$ cat config.mk
export PLATFORM = ihp-sg13g2
export DESIGN_NAME = fetch_sequencer
export DESIGN_NICKNAME = d
export VERILOG_FILES = /design/src/rtl/fetch_sequencer.sv
export SDC_FILE = /design/constraint.sdc
export NUM_CORES = 1
export LEC_CHECK = 0
export ABC_AREA = 0
export BUFFER_PORTS_ARGS = -buffer_cell sg13g2_buf_2
export CORE_MARGIN = 17
export CORE_UTILIZATION = 50
export CTS_CLUSTER_SIZE = 4
export DETAILED_ROUTE_END_ITERATION = 8
export PLACE_DENSITY = 0.79
export SLEW_MARGIN = 10
export SYNTH_ARGS = -nofsm -noshare
export SYNTH_HDL_FRONTEND = slang
export SYNTH_SLANG_ARGS = --single-unit
$ cat constraint.sdc
create_clock -name clk -period 1.25 [get_ports clk]
set_input_delay 0.125 -clock clk [delete_from_list [all_inputs] [get_ports clk]]
set_output_delay 0.125 -clock clk [all_outputs]
set_load 0.02 [all_outputs]
$ cat src/rtl/fetch_sequencer.sv
// Instruction-fetch controller: owns the PC, fetches over req/ack and
// hands instructions to decode over valid/ready with redirect and halt.
module fetch_sequencer #(
  parameter int          PC_WIDTH = 14,
  parameter int unsigned RESET_PC = 0,
  parameter int          MAX_WAIT = 15
) (
  input  logic                clk,
  input  logic                rst_n,
  output logic                imem_req,
  output logic [PC_WIDTH-1:0] imem_addr,
  input  logic                imem_ack,
  input  logic [31:0]         imem_rdata,
  output logic                instr_valid,
  output logic [31:0]         instr,
  output logic [PC_WIDTH-1:0] instr_pc,
  input  logic                instr_ready,
  input  logic                redirect,
  input  logic [PC_WIDTH-1:0] redirect_pc,
  input  logic                halt,
  output logic                busy,
  output logic                halted,
  output logic                timeout_err,
  output logic [15:0]         fetch_count
);

  localparam int WW = $clog2(MAX_WAIT + 1);
  localparam logic [WW-1:0] WAIT_LAST = WW'(MAX_WAIT - 1);
  localparam logic [PC_WIDTH-1:0] PC_RST = PC_WIDTH'(RESET_PC);

  typedef enum logic [2:0] {
    S_IDLE,
    S_FETCH,
    S_VALID,
    S_HALTED,
    S_ERROR
  } state_e;

  state_e              state_q, state_d;
  logic [PC_WIDTH-1:0] pc_q, pc_d;
  logic [PC_WIDTH-1:0] instr_pc_q, instr_pc_d;
  logic [31:0]         instr_q, instr_d;
  logic [WW-1:0]       wait_q, wait_d;
  logic [15:0]         count_q, count_d;
  logic                req_q, req_d;
  logic                valid_q, valid_d;
  logic                busy_q, busy_d;
  logic                halted_q, halted_d;
  logic                err_q, err_d;

  always_comb begin
    state_d    = state_q;
    pc_d       = pc_q;
    instr_pc_d = instr_pc_q;
    instr_d    = instr_q;
    wait_d     = wait_q;
    count_d    = count_q;
    unique case (state_q)
      S_IDLE: state_d = S_FETCH;
      S_FETCH: begin
        if (imem_ack) begin
          instr_d    = imem_rdata;
          instr_pc_d = pc_q;
          pc_d       = pc_q + PC_WIDTH'(1);
          wait_d     = '0;
          state_d    = S_VALID;
        end else begin
          wait_d = wait_q + WW'(1);
          // an ack in the last allowed cycle still wins
          if (wait_q == WAIT_LAST)
            state_d = S_ERROR;
        end
      end
      S_VALID: begin
        if (instr_ready) begin
          count_d = count_q + 16'd1;
          if (redirect)
            pc_d = redirect_pc;
          state_d = halt ? S_HALTED : S_FETCH;
        end
      end
      S_HALTED: state_d = S_HALTED;
      S_ERROR:  state_d = S_ERROR;
      default:  state_d = S_IDLE;
    endcase
  end

  always_comb begin
    req_d    = 1'b0;
    valid_d  = 1'b0;
    busy_d   = 1'b0;
    halted_d = 1'b0;
    err_d    = 1'b0;
    unique case (1'b1)
      (state_d == S_FETCH): begin
        req_d  = 1'b1;
        busy_d = 1'b1;
      end
      (state_d == S_VALID): begin
        valid_d = 1'b1;
        busy_d  = 1'b1;
      end
      (state_d == S_HALTED): halted_d = 1'b1;
      (state_d == S_ERROR):  err_d    = 1'b1;
      default: ;
    endcase
  end

  always_ff @(posedge clk or negedge rst_n) begin
    if (!rst_n) begin
      state_q    <= S_IDLE;
      pc_q       <= PC_RST;
      instr_pc_q <= '0;
      instr_q    <= '0;
      wait_q     <= '0;
      count_q    <= '0;
      req_q      <= 1'b0;
      valid_q    <= 1'b0;
      busy_q     <= 1'b0;
      halted_q   <= 1'b0;
      err_q      <= 1'b0;
    end else begin
      state_q    <= state_d;
      pc_q       <= pc_d;
      instr_pc_q <= instr_pc_d;
      instr_q    <= instr_d;
      wait_q     <= wait_d;
      count_q    <= count_d;
      req_q      <= req_d;
      valid_q    <= valid_d;
      busy_q     <= busy_d;
      halted_q   <= halted_d;
      err_q      <= err_d;
    end
  end

  assign imem_req    = req_q;
  assign imem_addr   = pc_q;
  assign instr_valid = valid_q;
  assign instr       = instr_q;
  assign instr_pc    = instr_pc_q;
  assign busy        = busy_q;
  assign halted      = halted_q;
  assign timeout_err = err_q;
  assign fetch_count = count_q;

endmodule

==> metrics, run 1 <==
final core utilization 0.7016; worst path cell trace nand3_1, nor2_1, nand3_1, buf_4, nor4_2, xor2_1; detailed-route wire length 16.30 mm; Yosys warning total 1; Final WS setup 63.49 ps; most frequent cells in the layout buf_2 (142), dfrbpq_1 (84), mux2_1 (39); CP Capture Type flip-flop; grt peak-use layer Metal2; GRT Total Usage 0.09287; vias in the first global route 3,330; fraction of synthesized cell area in xor and xnor cells 0.03495; Syn Nets 385; Worst Max-Slew Pin Slew 260.9 ps; Max stage delay on crit path 220 ps; Metal2 Resource Use GR 0.2445; #FFs+latches synth 87; Leakage 339.6 nW; Metal4 GRT Util 0; clock sinks 87; Cell Pwr Density 802.0 nW/um^2; nets 603; Post-Syn Area 7062 um^2; slowest CP cell dfrbpq_1; max-fanout violation count 1; most common cell after layout, fill and taps aside buf_2; Setup CP Type flip-flop to flip-flop; via/cell ratio 5.889; Synth top area share 0.6036; failing checks max-fanout violations; Routed wire per std cell 29.22 um; Root Buffer buf_4; Initial Util 0.5252; Hold/Removal Path Class input pin to flip-flop; initial DRC count 192; DR vias 3,286; simple-gate share of the synthesized area 0.1210; worst skew pair latency 330 ps; max_slew headroom 0.8960; Die ar. 23,360 um^2; CORE AREA 13,440 um^2; run status finished, violations left; initial antenna violation count 0; ANT cells 0; post-route Metal2 wirelength 9.071 mm; Compound-Gate Fraction of Synth Area 0.08475; Top Ports 133; ANT nets after route 0; Routability Congestion 0.5212; wire length on Metal4 269 um; Final Max Slew Viols 0; synth unique cells 32; leading area contributor after synthesis dfrbpq_1; Critical Path Fanout Max 4; fmax 0.8428 GHz; pre-CTS WS 2.048 ps; port buffer count 132; Worst Clk Skew 3.712 ps; final-report hold violation count 0; final period utilization 0.9492; Residual DRC 0; ranking of synthesized cells by area dfrbpq_1 (60%), mux2_1 (10%), o21ai_1 (4.5%); final setup fails 0; grt Metal3 use 0.1395; Tapcells 0; Max VDD drop 30,880 uV; arrival time worst endpoint 1390 ps; CP dominant cell by count nand3_1; clk buf depth 2; row count 30; main combinational cell family by area after synthesis simple AND/OR/NAND/NOR gates; area delta synth->final 33.58%; Vert. Die Dim 152.8 um; DP HPWL 11.47 mm; max-cap violations 0; Num CTS Buffers 17; mux cell area share after synthesis 0.1028; drt pass-1 iters 5; Cells after Synth 333; largest net degree at the start of global routing 17; Critical Path RT 1450 ps; register area share after synthesis 0.6036; fraction of layout cells with a size suffix above 1 0.3262; grt total ovfl 0; Mapped Avg Cell Area 21.21 um^2; Tmin final 1187 ps; H-tree levels 4; Die Wd 152.8 um; crit start category flip-flop; clock-pin slew on the worst setup and hold paths 30 ps; WL Metal3 6.936 mm; first-pass GRT wire length 24.42 mm; CTS tree done
==> power breakdown <==
group	total [mW]	internal, mW	switching, mW
Clock	1.70	0.986	0.713
Combinational	1.30	0.586	0.711
Sequential	4.57	4.37	0.203
==> final timing paths <==
kind | startpoint | end | slack (ps) | cells past startpoint
max in group asynchronous | rst_n | fetch_count[9]$_DFFE_PN0P_ | 780 | 3
max reg2reg | fetch_count[6]$_DFFE_PN0P_ | fetch_count[15]$_DFFE_PN0P_ | 60 | 6
min | redirect_pc[9] | imem_addr[9]$_DFFE_PN0P_ | 20 | 3
max | fetch_count[6]$_DFFE_PN0P_ | fetch_count[15]$_DFFE_PN0P_ | 60 | 6
min reg2reg | instr_pc[11]$_DFFE_PN0P_ | instr_pc[11]$_DFFE_PN0P_ | 280 | 2
min in group asynchronous | rst_n | fetch_count[7]$_DFFE_PN0P_ | 180 | 2
==> routing by layer <==
layer | vias to the layer above | share of wire
Metal5 | - | 0.0015
Metal3 | 54 | 0.43
Metal4 | 5 | 0.017
Metal2 | 1549 | 0.56
Metal1 | 1678 | -
==> critical path, delay by kind of cell (launching register included) <==
family | cells | cell delay (ps)
buffers and inverters | 1 | 110
flip-flops | 1 | 220
XOR/XNOR | 1 | 150
AND/OR/NAND/NOR | 4 | 580
==> timing repair <==
item                       in CTS  in global routing
setup endpoints to repair       2                 44
hold endpoints to repair       33                  0
pin swaps                       0                  3
hold buffers                   33                  0
resized for setup               2                 14
setup buffers                   0                  4
==> cells in the mapped netlist, drive strengths merged <==
cell / n
dfrbpq: 87
mux2: 40
o21ai: 35
nor2: 25
nand2: 21
inv: 19
buf: 15
nand3: 12
a21oi: 10
xnor2: 10
a22oi: 9
nand4: 8
nor3: 8
xor2: 7
nand2b: 6
a21o: 5
and2: 3
nor4: 3
a221oi: 2
and4: 2
nor2b: 2
or2: 2
and3: 1
nand3b: 1
==> registers in the layout (all words and copies together), names as in the netlist <==
| register | flops |
|---|---|
| fetch_count | 16 |
| wait_q | 4 |
| instr_valid | 1 |
| halted | 1 |
| instr | 32 |
| busy | 1 |
| state_q | 2 |
| imem_addr | 14 |
| timeout_err | 1 |
| imem_req | 1 |
| instr_pc | 14 |
==> cells by family (layout without fill, tap and decap cells) <==
group                     count (synthesis)  in the layout
buffers and inverters                    34            259
AOI/OAI and AO/OA                        61             61
DFF                                      87             87
muxes                                    40             40
xor gates and xnor gates                 17             17
and+or+nand+nor                          94             94
==> final cells by class <==
cell class | instances | area, um^2
Clock buffer | 17 | 391.9
Clock inverter | 9 | 48.99
Fill cell | 554 | 4012
Inverter | 19 | 103.4
Multi-Input combinational cell | 212 | 2437
Sequential cell | 87 | 4267
Timing Repair Buffer | 214 | 2185
==> through the flow <==
| step | power, mW | hold WS, ps | instances | setup TNS [ps] | instance area (um^2) |
|---|---|---|---|---|---|
| global placement | 5.775 | 268.8 | 495 | 0 | 8364 |
| detailed placement | 5.816 | 278.7 | 495 | 0 | 8364 |
| floorplan | 5.170 | 222.0 | 333 | 0 | 7062 |
| global route | 7.825 | 8.567 | 558 | -226.1 | 9433 |
| CTS | 7.573 | 9.715 | 554 | 0 | 9350 |
| finish | 7.565 | 23.93 | 558 | 0 | 9433 |
No activity file was read; power rests on OpenSTA's default activity.
==> run 2, diff against run 1 <==
--- a/config.mk
+++ b/config.mk
@@ -5,13 +5,13 @@
 export SDC_FILE = /design/constraint.sdc
 export NUM_CORES = 1
 export LEC_CHECK = 0
-export ABC_AREA = 0
+export ABC_AREA = 1
 export BUFFER_PORTS_ARGS = -buffer_cell sg13g2_buf_2
 export CORE_MARGIN = 17
 export CORE_UTILIZATION = 50
 export CTS_CLUSTER_SIZE = 4
 export DETAILED_ROUTE_END_ITERATION = 8
-export PLACE_DENSITY = 0.79
+export PLACE_DENSITY = 0.8
 export SLEW_MARGIN = 10
 export SYNTH_ARGS = -nofsm -noshare
 export SYNTH_HDL_FRONTEND = slang
==> metrics, run 2 <==
worst path cell trace nand2_2, nor3_2, nand3_1, nor3_2, nand3_1, nor3_2, xnor2_1, nor2_1, o21ai_1 (was nand3_1, nor2_1, nand3_1, buf_4, nor4_2, xor2_1); detailed-route wire length 15.40 mm (was 16.30 mm); leading area contributor after synthesis dfrbpq_1 (unchanged); Leakage 304.6 nW (was 339.6 nW); final instance area 9546 um^2 (was 9433 um^2); most frequent cells in the layout buf_2 (142), dfrbpq_1 (82), buf_1 (55) (was buf_2 (142), dfrbpq_1 (84), mux2_1 (39)); port buffer count 132 (unchanged); Initial Util 0.5166 (was 0.5252); Root Buffer buf_4 (unchanged); Post-Route Setup TNS 0 ps (unchanged); top post-synthesis cells by count dfrbpq_1 (87), inv_1 (36), mux2_1 (33) (was dfrbpq_1 (87), mux2_1 (40), o21ai_1 (35)); worst skew pair latency 330 ps (about the same); initial antenna violation count 0 (unchanged); Synth top area share 0.6289 (was 0.6036); nets 631 (was 603); Residual DRC 0 (unchanged); pre-CTS WS -24.45 ps (was 2.048 ps); CORE AREA 13,120 um^2 (was 13,440 um^2); Crit. Startpoint imem_addr[1]$_DFFE_PN0P_ (was fetch_count[6]$_DFFE_PN0P_); Cells after Synth 337 (was 333); first-pass GRT wire length 23.52 mm (was 24.42 mm); max-fanout violation count 1 (unchanged); Tmin final 1242 ps (was 1187 ps); GRT Total Usage 0.09327 (was 0.09287); CTS tree done (unchanged); arrival time worst endpoint 1440 ps (was 1390 ps); Largest register FFs 32 (unchanged); RR Startpoint imem_addr[1]$_DFFE_PN0P_ (was fetch_count[6]$_DFFE_PN0P_); clk buf depth 2 (unchanged); Max VDD drop 14,490 uV (was 30,880 uV); WL Metal3 6.313 mm (was 6.936 mm); ANT cells 0 (unchanged); fmax 0.8051 GHz (was 0.8428 GHz); ANT nets after route 0 (unchanged); clock sinks 87 (unchanged); grt total ovfl 0 (unchanged); Hold/Removal Path Class input pin to flip-flop (unchanged); Mapped Avg Cell Area 20.11 um^2 (was 21.21 um^2); Routed wire per std cell 26.01 um (was 29.22 um); Yosys warning total 1 (unchanged); max-cap violations 0 (unchanged); crit start category flip-flop (unchanged); largest net degree at the start of global routing 17 (unchanged); Syn Nets 389 (was 385); final core utilization 0.7277 (was 0.7016); initial DRC count 247 (was 192); via/cell ratio 5.519 (was 5.889); Final WS setup 7.972 ps (was 63.49 ps); clock-pin slew on the worst setup and hold paths 40 ps (was 30 ps); H-tree levels 4 (unchanged); register area share after synthesis 0.6289 (was 0.6036); length in cells of the worst reg-to-reg path 9 (was 6); Die ar. 22,630 um^2 (was 23,360 um^2); Worst Clk Skew 3.880 ps (was 3.712 ps); wire length on Metal4 459 um (was 269 um); area delta synth->final 40.86% (was 33.58%); Max stage delay on crit path 190 ps (was 220 ps); vias in the first global route 3,476 (was 3,330); DP HPWL 11.30 mm (was 11.47 mm); run status finished, violations left (unchanged); CP Capture Type flip-flop (unchanged); Setup CP Type flip-flop to flip-flop (unchanged); ys flop type dfrbpq_1 (unchanged); Critical Path RT 1450 ps (about the same); failing checks max-fanout violations (unchanged); final period utilization 0.9936 (was 0.9492); Tapcells 0 (unchanged); DR vias 3,267 (was 3,286); Hold Path Cell Cnt 3 (unchanged); max_slew headroom 0.9103 (was 0.8960); slowest CP cell dfrbpq_2 (was dfrbpq_1); Num CTS Buffers 17 (unchanged); Hold Startpoint redirect_pc[3] (was redirect_pc[9]); most common cell after layout, fill and taps aside buf_2 (unchanged); Vert. Die Dim 150.4 um (was 152.8 um); Critical Path Fanout Max 3 (was 4); Die Wd 150.4 um (was 152.8 um); ranking of synthesized cells by area dfrbpq_1 (63%), mux2_1 (8.8%), a21oi_1 (3.7%) (was dfrbpq_1 (60%), mux2_1 (10%), o21ai_1 (4.5%)); CP dominant cell by count nor3_2 (was nand3_1); unrepaired setup endpoints after global routing true; Routability Congestion 0.5047 (was 0.5212); final setup fails 0 (unchanged); post-route Metal2 wirelength 8.627 mm (was 9.071 mm); final-report hold violation count 0 (unchanged); Cell Pwr Density 1156 nW/um^2 (was 802.0 nW/um^2); drt pass-1 iters 6 (was 5); Post-Syn Area 6777 um^2 (was 7062 um^2); row count 30 (unchanged); Top Ports 133 (unchanged); Worst Max-Slew Pin Slew 225.0 ps (was 260.9 ps); most common cell in the netlist dfrbpq_1 (unchanged); fraction of layout cells with a size suffix above 1 0.3193 (was 0.3262); #FFs+latches synth 87 (unchanged); Final Max Slew Viols 0 (unchanged); Area after DPL 8303 um^2 (was 8364 um^2); synth unique cells 27 (was 32)
[run 2: cell count changes in the layout (fill, tap and decap cells not counted), sizes merged, moves of 7 or more]
cell	change
a21oi	+18
mux2	-7
buf	+20
inv	+21
o21ai	-18
[run 2: final cells by class]
cell class                      instances  area [um^2]
Clock buffer                           23        435.5
Clock inverter                          9        48.99
Fill cell                             558         3573
Inverter                               40        228.6
Multi-Input combinational cell        199         2214
Sequential cell                        87         4271
Timing Repair Buffer                  234         2348
[run 2: final timing paths]
kind | endpoint | slack, ps
min reg2reg | fetch_count[7]$_DFFE_PN0P_ | 290
max reg2reg | imem_addr[12]$_DFFE_PN0P_ | 8
max | imem_addr[12]$_DFFE_PN0P_ | 8
min in group asynchronous | instr_pc[10]$_DFFE_PN0P_ | 370
min | imem_addr[3]$_DFFE_PN0P_ | 20
max in group asynchronous | fetch_count[4]$_DFFE_PN0P_ | 400
[run 2: critical path: cells and delay by family (launching register included)]
family          cells  cell delay [ps]
flops               1              190
compound gates      1              100
simple gates        7              700
xor+xnor            1              120
[run 2: kinds of logic after synthesis]
| kind of cell | share of synthesized area |
|---|---|
| multiplexers | 0.08836 |
| XOR/XNOR | 0.03213 |
| buffers and inverters | 0.05034 |
| AND/OR/NAND/NOR | 0.1218 |
| AO/OA/AOI/OAI | 0.07840 |
| flip-flops | 0.6289 |
[run 2: stage by stage]
step,hold WS [ps],cells,power [mW]
floorplan,222.0,337,7.661
global placement,276.3,512,9.009
finish,22.08,592,11.04
detailed placement,287.1,512,9.140
CTS,2.138,584,11.01
global route,18.80,592,11.55
[run 2: timing repair]
item	in CTS	in global routing
pin swaps	2	8
endpoints found under the hold margin	37	2
hold buffers	37	2
resized for setup	1	11
endpoints found under the setup margin	6	52
setup buffers	3	6
[run 2: metal layers]
layer,global-route usage,up-vias,part of all wire
Metal1,-,1703,-
Metal2,0.2485,1497,0.56
Metal3,0.1351,67,0.41
Metal4,0.002650,0,0.030
Metal5,0,-,0
[run 2: report_power, final]
part	switching (mW)	total (mW)	internal [mW]
clock	0.733	1.77	1.04
sequential	0.430	5.79	5.36
combinational	1.94	3.47	1.54
==> run 3, diff against run 2 <==
--- a/config.mk
+++ b/config.mk
@@ -7,7 +7,7 @@
 export LEC_CHECK = 0
 export ABC_AREA = 1
 export BUFFER_PORTS_ARGS = -buffer_cell sg13g2_buf_2
-export CORE_MARGIN = 17
+export CORE_MARGIN = 20
 export CORE_UTILIZATION = 50
 export CTS_CLUSTER_SIZE = 4
 export DETAILED_ROUTE_END_ITERATION = 8
==> metrics, run 3 (same netlist as run 2, synthesis figures left out) <==
Tmin final 1297 ps (was 1242 ps); ANT nets after route 0 (unchanged); arrival time worst endpoint 1520 ps (was 1440 ps); unrepaired setup endpoints after global routing true (unchanged); Num CTS Buffers 17 (unchanged); run status finished, violations left (unchanged); max_slew headroom 0.9113 (was 0.9103); Worst Max-Slew Pin Slew 222.5 ps (was 225.0 ps); Routability Congestion 0.5437 (was 0.5047); grt peak-use layer Metal2 (unchanged); Top Ports 133 (unchanged); final setup fails 2 (was 0); fin cells 587 (was 592); vias in the first global route 3,342 (was 3,476); CP Capture Type flip-flop (unchanged); most common cell after layout, fill and taps aside buf_2 (unchanged); drt pass-1 iters 4 (was 6); Final WS setup -46.95 ps (was 7.972 ps); pre-CTS WS -162.0 ps (was -24.45 ps); Vert. Die Dim 156.4 um (was 150.4 um); Post-Route Setup TNS -53.57 ps (was 0 ps); clock-pin slew on the worst setup and hold paths 40 ps (about the same); ANT cells 0 (unchanged); WHS 35.55 ps (was 22.08 ps); grt total ovfl 0 (unchanged); crit start category flip-flop (unchanged); Largest register FFs 32 (unchanged); Tapcells 0 (unchanged); H-tree levels 4 (unchanged); Final Total Pwr 11.02 mW (was 11.04 mW); Internal Dissipation 7.968 mW (was 7.936 mW); Initial Util 0.5145 (was 0.5166); worst skew pair latency 330 ps (about the same); nets 626 (was 631); GRT Total Usage 0.08203 (was 0.09327); via/cell ratio 5.451 (was 5.519); area delta synth->final 40.59% (was 40.86%); fraction of layout cells with a size suffix above 1 0.3237 (was 0.3193); Critical Path Fanout Max 3 (unchanged); Post-Place Cells 509 (was 512); CTS tree done (unchanged); CORE AREA 13,170 um^2 (was 13,120 um^2); initial DRC count 159 (was 247); Setup CP Type flip-flop to flip-flop (unchanged); register share of total power 0.525 (about the same); final core utilization 0.7233 (was 0.7277); row count 30 (unchanged); port buffer count 132 (unchanged); Residual DRC 0 (unchanged); max-cap violations 0 (unchanged); DR vias 3,200 (was 3,267); Cell Pwr Density 1157 nW/um^2 (was 1156 nW/um^2); initial antenna violation count 0 (unchanged); final instance area 9527 um^2 (was 9546 um^2); fmax 0.7710 GHz (was 0.8051 GHz); Die ar. 24,470 um^2 (was 22,630 um^2); Comb pwr share 0.317 (was 0.315); Root Buffer buf_4 (unchanged); Die Wd 156.4 um (was 150.4 um); Routed wire per std cell 25.75 um (was 26.01 um); failing checks max-fanout violations, negative setup slack (was max-fanout violations); detailed-route wire length 15.11 mm (was 15.40 mm); largest net degree at the start of global routing 17 (unchanged); most frequent cells in the layout buf_2 (141), dfrbpq_1 (81), buf_1 (48) (was buf_2 (142), dfrbpq_1 (82), buf_1 (55)); Worst Clk Skew 6.344 ps (was 3.880 ps); P_sw 3.051 mW (was 3.099 mW); clk buf depth 2 (unchanged); Critical Path RT 1470 ps (was 1450 ps); fraction of power consumed by the clock network 0.158 (was 0.161); clock sinks 87 (unchanged); sw frac 0.2769 (was 0.2808); first-pass GRT wire length 22.28 mm (was 23.52 mm); max-fanout violation count 1 (unchanged); grt Metal3 use 0.1247 (was 0.1351); final-report hold violation count 0 (unchanged); Area after DPL 8306 um^2 (was 8303 um^2); Leakage 310.0 nW (was 304.6 nW); Final Max Slew Viols 0 (unchanged); Hold/Removal Path Class input pin to async pin (was input pin to flip-flop); Metal2 Resource Use GR 0.2131 (was 0.2485); DP HPWL 11.35 mm (was 11.30 mm); final period utilization 1.038 (was 0.9936); Max VDD drop 14,120 uV (was 14,490 uV); Metal4 GRT Util 0.001140 (was 0.002650)
run 3: changes by cell type in the layout (fill, tap and decap cells not counted), moves of 2 or more:
cell,delta
buf_1,-7
buf_8,+3
nor4_1,+2
nor4_2,-2
run 3: metal layers:
metal   wire (um)  up-vias
Metal4        328        0
Metal3       6410       66
Metal1          -     1678
Metal2       8374     1456
Metal5          0        -
run 3: layout make-up:
type / count / area, um^2
clock inverter: 9 / 48.99
inverter: 40 / 228.6
timing repair buffer: 229 / 2357
sequential: 87 / 4273
clock buffer: 23 / 435.5
multi-input combinational: 199 / 2185
fill: 556 / 3645
run 3: critical path, cell delays in order (launching register included):
cell and delay [ps]:
dfrbpq_2 190, nand2_2 60, nor3_2 80, nand3_1 120, nor3_2 120, nand3_1 140, nor3_2 150, nand2_1 80
nand2_1 40, nand3_1 90, nand2_1 60, nand2_1 40
run 3: final timing paths:
path	start	to	slack (ps)	depth (start not counted)
worst max-delay path	imem_addr[1]$_DFFE_PN0P_	imem_addr[13]$_DFFE_PN0P_	-50	11
worst min-delay path	rst_n	imem_addr[13]$_DFFE_PN0P_	40	1
worst max register to register	imem_addr[1]$_DFFE_PN0P_	imem_addr[13]$_DFFE_PN0P_	-50	11
worst min register to register	fetch_count[11]$_DFFE_PN0P_	fetch_count[11]$_DFFE_PN0P_	290	1
max in group asynchronous	rst_n	instr_pc[9]$_DFFE_PN0P_	750	3
min in group clk	redirect_pc[4]	imem_addr[4]$_DFFE_PN0P_	40	3
run 3: repair_timing:
action                                 CTS  global route
pin swaps                                3             4
hold buffers                            36             2
endpoints found under the hold margin   36             2
gates resized for setup                  5             8
setup endpoints to repair               13            26
setup buffers                            6             3
run 3: power by group through the flow:
stage	Sequential [mW]	Combinational, mW	Clock (mW)
2_1_floorplan	6.36	1.30	0
3_3_place_gp	5.76	3.27	0
3_5_place_dp	5.80	3.34	0
4_1_cts	5.77	3.46	1.79
5_1_grt	5.87	3.77	1.90
6_report	5.78	3.49	1.74
